File: src/rtl/rc4_pkg.sv
// Shared types and constants for the RC4 cracker result streamer.
// Holds the FSM state enum, the ASCII framing bytes and the key-nibble selector.
package rc4_pkg;

  typedef enum logic [3:0] {
    ST_IDLE,
    ST_KEY_EMIT,
    ST_SEP_EMIT,
    ST_RD_ADDR,
    ST_RD_WAIT,
    ST_MSG_EMIT,
    ST_TERM_EMIT,
    ST_FAIL_EMIT,
    ST_DONE
  } state_e;

  localparam int MSG_LEN_DEFAULT = 32;
  localparam int RD_LAT_DEFAULT  = 2;
  localparam int KEY_NIBBLES     = 6;

  localparam logic [7:0] ASCII_SEP  = 8'h3A;
  localparam logic [7:0] ASCII_CR   = 8'h0D;
  localparam logic [7:0] ASCII_BANG = 8'h21;

  // sel 0 is the most significant nibble, so the key prints left to right
  function automatic logic [3:0] key_nibble(input logic [23:0] key, input logic [2:0] sel);
    logic [3:0] nib;
    case (sel)
      3'd0:    nib = key[23:20];
      3'd1:    nib = key[19:16];
      3'd2:    nib = key[15:12];
      3'd3:    nib = key[11:8];
      3'd4:    nib = key[7:4];
      default: nib = key[3:0];
    endcase
    return nib;
  endfunction

endpackage

File: src/rtl/hex_to_ascii.sv
// Combinational nibble to lower-case ASCII hex digit.
module hex_to_ascii (
  input  logic [3:0] nibble_i,
  output logic [7:0] ascii_o
);

  always_comb begin
    if (nibble_i < 4'd10) ascii_o = 8'h30 + {4'h0, nibble_i};
    else                  ascii_o = 8'h57 + {4'h0, nibble_i};
  end

endmodule

File: src/rtl/rc4_result_streamer.sv
// Streams the cracked key and decrypted message as ASCII over a valid/ready link.
// state        | meaning
// ST_IDLE      | waiting for success or fail level from the cracker
// ST_KEY_EMIT  | offering the six hex digits of the latched key
// ST_SEP_EMIT  | offering ':'
// ST_RD_ADDR   | message address presented to the RAM
// ST_RD_WAIT   | waiting out the RAM read latency
// ST_MSG_EMIT  | offering one message byte
// ST_TERM_EMIT | offering CR after the message
// ST_FAIL_EMIT | offering '!' then CR
// ST_DONE      | stream finished, held until reset
module rc4_result_streamer
  import rc4_pkg::*;
#(
  parameter int MSG_LEN = MSG_LEN_DEFAULT,
  parameter int RD_LAT  = RD_LAT_DEFAULT
) (
  input  logic        clk,
  input  logic        reset,
  input  logic        success_led,
  input  logic        fail_led,
  input  logic [23:0] secret_key,
  output logic [7:0]  d_addr,
  input  logic [7:0]  d_rdata,
  output logic [7:0]  out_data,
  output logic        out_valid,
  input  logic        out_ready,
  output logic [23:0] key_latched,
  output logic        busy,
  output logic        done
);

  localparam logic [7:0] LAST_IDX = 8'(MSG_LEN - 1);
  localparam int         WAIT_W   = (RD_LAT > 1) ? $clog2(RD_LAT) : 1;
  localparam logic [WAIT_W-1:0] WAIT_LOAD = WAIT_W'(RD_LAT - 1);
  localparam logic [2:0] LAST_NIB = 3'(KEY_NIBBLES - 1);

  state_e            state_q;
  logic [2:0]        nib_cnt_q;
  logic [WAIT_W-1:0] wait_cnt_q;
  logic [7:0]        idx_q;
  logic [7:0]        out_data_q;
  logic              out_valid_q;
  logic [7:0]        d_addr_q;
  logic [23:0]       key_q;
  logic              busy_q;
  logic              done_q;

  logic [23:0] key_src_d;
  logic [2:0]  nib_sel_d;
  logic [3:0]  nib_val_d;
  logic [7:0]  nib_ascii;
  logic        xfer;

  assign xfer = out_valid_q & out_ready;

  // In IDLE the first digit comes straight from secret_key, since key_q loads on the same edge
  always_comb begin
    key_src_d = key_q;
    nib_sel_d = nib_cnt_q + 3'd1;
    if (state_q == ST_IDLE) begin
      key_src_d = secret_key;
      nib_sel_d = 3'd0;
    end
    nib_val_d = key_nibble(key_src_d, nib_sel_d);
  end

  hex_to_ascii u_hex_to_ascii (
    .nibble_i (nib_val_d),
    .ascii_o  (nib_ascii)
  );

  always_ff @(posedge clk) begin
    if (reset) begin
      state_q     <= ST_IDLE;
      nib_cnt_q   <= 3'd0;
      wait_cnt_q  <= '0;
      idx_q       <= 8'd0;
      out_data_q  <= 8'd0;
      out_valid_q <= 1'b0;
      d_addr_q    <= 8'd0;
      key_q       <= 24'd0;
      busy_q      <= 1'b0;
      done_q      <= 1'b0;
    end else begin
      case (state_q)
        ST_IDLE: begin
          if (success_led) begin
            key_q       <= secret_key;
            busy_q      <= 1'b1;
            nib_cnt_q   <= 3'd0;
            out_data_q  <= nib_ascii;
            out_valid_q <= 1'b1;
            state_q     <= ST_KEY_EMIT;
          end else if (fail_led) begin
            busy_q      <= 1'b1;
            nib_cnt_q   <= 3'd0;
            out_data_q  <= ASCII_BANG;
            out_valid_q <= 1'b1;
            state_q     <= ST_FAIL_EMIT;
          end
        end

        ST_KEY_EMIT: begin
          if (xfer) begin
            if (nib_cnt_q == LAST_NIB) begin
              out_data_q <= ASCII_SEP;
              state_q    <= ST_SEP_EMIT;
            end else begin
              nib_cnt_q  <= nib_cnt_q + 3'd1;
              out_data_q <= nib_ascii;
            end
          end
        end

        ST_SEP_EMIT: begin
          if (xfer) begin
            out_valid_q <= 1'b0;
            idx_q       <= 8'd0;
            d_addr_q    <= 8'd0;
            state_q     <= ST_RD_ADDR;
          end
        end

        ST_RD_ADDR: begin
          wait_cnt_q <= WAIT_LOAD;
          state_q    <= ST_RD_WAIT;
        end

        ST_RD_WAIT: begin
          if (wait_cnt_q == '0) begin
            out_data_q  <= d_rdata;
            out_valid_q <= 1'b1;
            state_q     <= ST_MSG_EMIT;
          end else begin
            wait_cnt_q <= wait_cnt_q - 1'b1;
          end
        end

        ST_MSG_EMIT: begin
          if (xfer) begin
            if (idx_q < LAST_IDX) begin
              idx_q       <= idx_q + 8'd1;
              d_addr_q    <= idx_q + 8'd1;
              out_valid_q <= 1'b0;
              state_q     <= ST_RD_ADDR;
            end else begin
              out_data_q <= ASCII_CR;
              state_q    <= ST_TERM_EMIT;
            end
          end
        end

        ST_TERM_EMIT: begin
          if (xfer) begin
            out_valid_q <= 1'b0;
            busy_q      <= 1'b0;
            done_q      <= 1'b1;
            state_q     <= ST_DONE;
          end
        end

        // nib_cnt_q doubles as the byte counter for the two-byte failure message
        ST_FAIL_EMIT: begin
          if (xfer) begin
            if (nib_cnt_q == 3'd0) begin
              nib_cnt_q  <= 3'd1;
              out_data_q <= ASCII_CR;
            end else begin
              out_valid_q <= 1'b0;
              busy_q      <= 1'b0;
              done_q      <= 1'b1;
              state_q     <= ST_DONE;
            end
          end
        end

        ST_DONE: begin
        end

        default: begin
          out_valid_q <= 1'b0;
          state_q     <= ST_IDLE;
        end
      endcase
    end
  end

  assign d_addr      = d_addr_q;
  assign out_data    = out_data_q;
  assign out_valid   = out_valid_q;
  assign key_latched = key_q;
  assign busy        = busy_q;
  assign done        = done_q;

endmodule
File: config.mk
export PLATFORM = ihp-sg13g2
export DESIGN_NAME = rc4_result_streamer
export DESIGN_NICKNAME = d
export VERILOG_FILES = /design/src/rtl/rc4_pkg.sv /design/src/rtl/hex_to_ascii.sv /design/src/rtl/rc4_result_streamer.sv
export SDC_FILE = /design/constraint.sdc
export NUM_CORES = 1
export LEC_CHECK = 0
export BUFFER_PORTS_ARGS = -buffer_cell sg13g2_buf_1
export CORE_ASPECT_RATIO = 0.8
export CORE_UTILIZATION = 55
export DETAILED_ROUTE_END_ITERATION = 7
export PLACE_DENSITY = 0.92
export SKIP_LAST_GASP = 1
export SYNTH_ARGS = -nofsm -noshare
export SYNTH_HDL_FRONTEND = slang
export SYNTH_SLANG_ARGS = --single-unit
File: constraint.sdc
create_clock -name clk -period 1.6 [get_ports clk]
set_clock_uncertainty 0.1 [all_clocks]
set_input_delay 0.08 -clock clk [delete_from_list [all_inputs] [get_ports clk]]
set_output_delay 0.08 -clock clk [all_outputs]
set_load 0.05 [all_outputs]
==> results of run 1 <==
-- cell families after synthesis --
logic type / synth area share
AOI/OAI and AO/OA: 0.197
muxes: 0.0162
buffers and inverters: 0.0619
xor gates and xnor gates: 0.00778
DFF: 0.446
and+or+nand+nor: 0.269
other: 0.00130
-- path summary, 6_finish.rpt --
check,start,end,depth (start not counted)
worst max register to register,state_q[3],out_data[6],7
worst min-delay path,d_rdata[6],out_data[6],4
worst min register to register,d_addr[7],d_addr[7],2
worst max-delay path,state_q[3],out_data[6],7
-- cells in the final DEF (no fill, tap or decap), types with 5 or more instances in the layout --
master           n
dfrbpq_1        47
nand2b_1         8
and2_1           9
buf_1          111
mux2_1           5
nor2_1          33
nand4_1          7
a21oi_1         58
tiehi           51
a21o_1           7
nor3_1           5
buf_2            9
or2_1            5
inv_1           19
nor2b_1          6
nand3_1         15
o21ai_1         38
buf_4           10
dlygate4sd3_1   28
nand2_1         69
a22oi_1          8
-- sequential cells by signal, indices dropped and copies added, names as in the netlist --
signal       cells
key_latched     24
d_addr           8
out_data         8
state_q          4
nib_cnt_q        3
busy             1
done             1
out_valid        1
wait_cnt_q       1
-- power breakdown --
part | internal [mW] | total [mW] | switching [mW]
registers | 2.06 | 2.21 | 0.146
logic | 0.775 | 2.20 | 1.42
clock network | 0.217 | 0.519 | 0.301
total | 3.06 | 4.93 | 1.87
-- critical path, cell delays in order (launching register included) --
cell and delay (ns):
dfrbpq_1 0.25, or4_1 0.31, o21ai_1 0.07, a221oi_1 0.07, o21ai_1 0.21, o21ai_1 0.15, o21ai_1 0.12, nor2b_1 0.12
-- per-stage QoR --
step	setup WS, ns	hold slack [ns]
final	0.0580	0.0255
after global routing	-0.0351	0.0251
after CTS	0.0493	0.00705
after detailed placement	0.0855	0.148
after global placement	0.134	0.143
after floorplan	0.182	0.0858
-- timing repair --
| item | 4_1_cts | 5_1_grt |
|---|---|---|
| endpoints found under the hold margin | 30 | 0 |
| setup buffers | 0 | 7 |
| resized for setup | 0 | 11 |
| hold buffers | 28 | 0 |
| endpoints found under the setup margin | 0 | 19 |
-- layer usage --
layer / share of wire / up-vias / track usage
Metal1: - / 1712 / -
Metal2: 0.50 / 1623 / 0.277
Metal3: 0.42 / 226 / 0.162
Metal4: 0.084 / 10 / 0.00748
Metal5: 0.0024 / - / 0
-- cell type report --
| type | instances | area share |
|---|---|---|
| tie | 51 | 0.0507 |
| inverter | 15 | 0.0114 |
| multi-input combinational | 298 | 0.377 |
| clock buffer | 9 | 0.0179 |
| sequential | 51 | 0.344 |
| clock inverter | 5 | 0.00373 |
| timing repair buffer | 152 | 0.196 |
==> results.py, run 1 <==
metrics = {
    "floorplanning": {
        "core_sq_um": 9770,
        "start_util": 0.573,
        "num_rows": 23,
        "die_area_sq_um": 18500,
        "fp.dieH_microns": 125,
        "pin_count": 80,
        "nWellTaps": 0,
        "die_w_microns": 148,
    },
    "place": {
        "place_congestion": 0.574,
        "dpl.cell_count": 532,
        "hpwl_microns": 10600,
        "port_buffers": 79,
        "place_area_sq_um": 6600,
    },
    "logic_synthesis": {
        "synth_cells": 389,
        "synthTopCellsByArea": "dfrbpq_1 (45%), a21oi_1 (9.4%), nand2_1 (8.9%)",
        "yosys.area.top_type_share": 0.446,
        "synth_area_sq_um": 5600,
        "synthFlopType": "dfrbpq_1",
        "syn_avg_cell_area_sq_um": 14.4,
        "yosysSeqAreaShare": 0.446,
        "synth.most_common_cell": "nand2_1",
        "yosysWarnings": 1,
        "yosys.area.top_type": "dfrbpq_1",
        "ys_types": 32,
        "synth_seq_cells": 51,
        "ys_top_cells_by_count": "nand2_1 (69), a21oi_1 (58), dfrbpq_1 (51), o21ai_1 (38), nor2_1 (33)",
    },
    "job": {
        "drv_cap": 0,
    },
    "route": {
        "wl_microns": 14800,
        "post-route-drc-count": 0,
        "drt_iter0_drc": 299,
        "vias": 3571,
        "dr_wl_metal3_microns": 6170,
        "wl_metal4_microns": 1250,
        "wl_metal2_microns": 7340,
        "first_pass_iters": 5,
        "wire_per_inst_microns": 25.5,
        "vias_per_cell": 6.15,
        "ant_nets": 0,
    },
    "global_route": {
        "grt_pass1_wl_microns": 22700,
        "grt_overflow_total": 0,
        "track_usage": 0.108,
        "grt_pass1_vias": 3475,
        "antenna_found_initial": 0,
        "grt_max_degree": 9,
    },
    "setup_path": {
        "critical_path_class": "reg -> reg",
        "worstPathRequired_ns": 1.61,
        "crit_path_start_kind": "flop",
        "cp-end-kind": "flop",
        "cp_max_fo": 5,
        "reg2reg_slack_ns": 0.06,
        "crit_arrival_ns": 1.56,
    },
    "layout": {
        "filler_cell_count": 450,
        "instances_no_fill": 581,
        "final_util": 0.747,
        "fin_nets": 615,
        "seq_area_sq_um": 2510,
        "drive_gt1_frac": 0.0534,
        "n_antenna_cell": 0,
        "finish.instance_area_sq_um": 7290,
        "area_growth_pct": 30.3,
        "multi_input_area_sq_um": 2750,
    },
    "timing": {
        "setup_viol": 0,
        "drv_fanout": 0,
        "min_period_ns": 1.54,
        "max_freq_ghz": 0.649,
        "rsz0062_at_grt": "true",
        "report.final.slew_viol_count": 0,
        "min_period_over_period": 0.964,
        "relSlewSlack": 0.844,
        "hold_viol": 0,
        "fin_setup_tns_ns": 0,
        "tightest_slew_ns": 0.392,
    },
    "cts": {
        "cts_buffers": 9,
        "cts_tree": "built",
        "root_buffer": "buf_4",
        "cts_buffer_depth": 2,
        "path_clk_slew_ns": 0.06,
        "clock_sinks": 51,
        "clock_latency_ns": 0.25,
        "htreeDepth": 3,
    },
    "power": {
        "cellPowerDensity_nw_per_um2": 676,
        "power_mw": 4.93,
        "vdd_ir_drop_max_mv": 9.19,
        "leakage_nw": 195,
    },
    "status": {
        "status": "complete, no violations",
    },
    "min_path": {
        "hold_path.class": "in -> reg",
    },
}
Note: power is estimated with default switching activity, not from simulation.
==> run 2, diff against run 1 <==
- CORE_UTILIZATION: 55 -> 56
- PLACE_DENSITY: 0.92 -> 0.93
- SYNTH_HIERARCHICAL: unset -> 1
==> run 2 against run 1 <==
Net effect: the run now ends with negative setup slack unresolved; final area grew 6.4%; count of clock-buffer cells in the layout grew 2; sequential power is essentially flat; routed wire length grew 9.7%; critical endpoint is now out_data[4].
==> results.py, run 2 <==
metrics = {
    "timing": {
        "relSlewSlack": 0.886,
        "drv_fanout": 0,
        "tightest_slew_ns": 0.285,
        "rsz0062_at_grt": "true",
        "whs_ns": 0.0441,
        "report.final.slew_viol_count": 0,
        "hold_viol": 0,
        "setup_viol": 5,
        "min_period_over_period": 1.05,
        "fin_ws_ns": -0.0735,
        "max_freq_ghz": 0.598,
        "min_period_ns": 1.67,
    },
    "setup_path": {
        "reg2reg_slack_ns": -0.07,
        "cp_max_fo": 6,
        "rr_startpoint": "nib_cnt_q[1]",
        "crit_path_start_kind": "flop",
        "cp-end-kind": "flop",
        "cp_slowest_cell": "dfrbpq_2",
        "worstPathRequired_ns": 1.61,
        "critPathTopFamily": "compound AO/OA/AOI/OAI gates",
        "critical_path_class": "reg -> reg",
        "rr_worst_depth": 10,
        "cp_cell_sequence": "buf_1, buf_1, mux4_1, o21ai_1, o21ai_1, o21ai_1, buf_1, a221oi_1, and4_1, nor3_2",
        "worst-path-buf-inv": 3,
        "worstSetupPathDepth": 10,
        "critical_path.max_stage_delay_ns": 0.23,
        "r2r-end": "out_data[4]",
        "crit_arrival_ns": 1.69,
    },
    "logic_synthesis": {
        "synth_xor_area_frac": 0.00248,
        "ys_types": 36,
        "synthTopCellsByArea": "dfrbpq_1 (43%), nand2_1 (9.8%), a21oi_1 (9.0%)",
        "synthSimpleGateAreaFrac": 0.304,
        "synth.most_common_cell": "nand2_1",
        "synth_compound_area_frac": 0.173,
        "synth_cells": 406,
        "ys_top_cells_by_count": "nand2_1 (79), a21oi_1 (58), dfrbpq_1 (51), o21ai_1 (23), buf_1 (20)",
        "yosys.area.top_type_share": 0.427,
        "synth_area_sq_um": 5850,
        "synth_seq_cells": 51,
        "yosys.area.top_type": "dfrbpq_1",
        "synth_comb_area_leader": "simple AND/OR/NAND/NOR gates",
        "syn_avg_cell_area_sq_um": 14.4,
        "synth_mux_area_frac": 0.0351,
        "yosysWarnings": 4,
        "yosysSeqAreaShare": 0.427,
        "synthFlopType": "dfrbpq_1",
    },
    "job": {
        "drv_cap": 0,
    },
    "min_path": {
        "min_to": "out_data[6]",
        "hold_path.class": "in -> reg",
        "hold_path.startpoint": "d_rdata[6]",
        "hold_depth": 4,
    },
    "power": {
        "pwr-share-clk": 0.095,
        "seq_power_share": 0.392,
        "leakage_nw": 186,
        "switching_share": 0.388,
        "cellPowerDensity_nw_per_um2": 735,
        "vdd_ir_drop_max_mv": 13.3,
        "p_comb_frac": 0.513,
        "p_int_mw": 3.49,
        "switchingPower_mw": 2.21,
    },
    "route": {
        "first_pass_iters": 4,
        "post-route-drc-count": 0,
        "vias": 3974,
        "ant_nets": 0,
        "vias_per_cell": 6.45,
        "wire_per_inst_microns": 26.4,
        "drt_iter0_drc": 438,
        "wl_microns": 16200,
    },
    "layout": {
        "area_growth_pct": 32.7,
        "mostFrequentLayoutCell": "buf_1",
        "largest_register_ffs": 24,
        "mostFrequentLayoutCells": "buf_1 (134), nand2_1 (77), a21oi_1 (56)",
        "instances_no_fill": 616,
        "fin_nets": 648,
        "n_antenna_cell": 0,
        "final_util": 0.785,
        "drive_gt1_frac": 0.0779,
        "seq_area_sq_um": 2510,
        "filler_cell_count": 386,
        "multi_input_area_sq_um": 3050,
    },
    "floorplanning": {
        "start_util": 0.591,
        "nWellTaps": 0,
        "die_area_sq_um": 18900,
        "num_rows": 23,
        "die_w_microns": 149,
        "fp.dieH_microns": 126,
        "core_sq_um": 9890,
        "pin_count": 80,
    },
    "cts": {
        "htreeDepth": 3,
        "cts_buffers": 9,
        "cts_tree": "built",
        "clock_latency_ns": 0.24,
        "clock_sinks": 51,
        "cts_buffer_depth": 2,
        "root_buffer": "buf_4",
        "path_clk_slew_ns": 0.05,
    },
    "place": {
        "port_buffers": 79,
        "place_congestion": 0.477,
        "dpl.cell_count": 562,
        "hpwl_microns": 10700,
        "place_ws_ns": 0.0106,
    },
    "global_route": {
        "grt_max_degree": 9,
        "grt_pass1_vias": 3562,
        "antenna_found_initial": 0,
        "grt_pass1_wl_microns": 23000,
        "grt_overflow_total": 0,
        "track_usage": 0.107,
    },
    "status": {
        "violations": "negative setup slack",
        "status": "complete, but fails checks",
    },
}
[run 2: cell count changes in the layout (fill, tap and decap cells not counted), sizes merged, moves of 6 or more]
cell and change:
buf +25, nor2 -15, o21ai -15, nor3 +13, nand2 +9, nand3 -7
and4 +6, nor2b +6
[run 2: area by class of cell]
class | instances | share of cell area
clock buffer | 11 | 0.0187
multi-input combinational | 308 | 0.393
inverter | 16 | 0.0115
tie | 53 | 0.0496
sequential | 51 | 0.323
clock inverter | 5 | 0.00351
timing repair buffer | 172 | 0.201
[run 2: per-stage QoR]
step	cell area (sq um)	total power, mW	TNS (ns)
final	7760	5.70	-0.155
after global routing	7760	5.99	-0.786
after CTS	7600	5.46	0
after detailed placement	7010	4.89	0
after global placement	7010	4.79	0
after floorplan	6250	4.20	-0.0110
[run 2: power groups by stage]
stage | combinational (mW) | sequential [mW] | clock (mW)
after global routing | 3.14 | 2.25 | 0.603
after detailed placement | 2.64 | 2.25 | 0
after CTS | 2.68 | 2.22 | 0.548
after global placement | 2.55 | 2.24 | 0
after floorplan | 1.66 | 2.54 | 0
final | 2.93 | 2.24 | 0.540
[run 2: worst max-delay path by stage]
stage	start	to	slack, ns
2_1_floorplan	nib_cnt_q[1]	out_data[0]	-0.01
5_1_grt	nib_cnt_q[1]	out_data[4]	-0.14
6_report	nib_cnt_q[1]	out_data[4]	-0.07
3_3_place_gp	nib_cnt_q[1]	out_data[0]	0.05
4_1_cts	nib_cnt_q[1]	out_data[0]	0.002
3_5_place_dp	nib_cnt_q[0]	out_data[4]	0.01
[run 2: routing by layer]
layer / track usage / vias to the layer above / wire length, microns
Metal5: 0 / - / 108
Metal3: 0.155 / 356 / 6220
Metal4: 0.00952 / 13 / 2180
Metal1: - / 1819 / -
Metal2: 0.280 / 1786 / 7730
[run 2: what timing repair did]
action / in CTS / in global routing
pin swaps: 0 / 8
hold endpoints to repair: 25 / 0
hold buffers: 25 / 0
endpoints found under the setup margin: 1 / 16
setup buffers: 0 / 13
gates resized for setup: 1 / 14
[run 2: worst reg2reg max path, stage delays in order (launching register included)]
cell and delay (ns):
dfrbpq_2 0.23, buf_1 0.10, buf_1 0.13, mux4_1 0.13
o21ai_1 0.08, o21ai_1 0.17, o21ai_1 0.11, buf_1 0.12
a221oi_1 0.16, and4_1 0.20, nor3_2 0.03
[run 2: logic make-up after synthesis]
logic type             count (synthesis)
AO/OA/AOI/OAI                        102
XOR/XNOR                               1
buffers and inverters                 44
flip-flops                            51
multiplexers                           8
other                                  3
AND/OR/NAND/NOR                      197
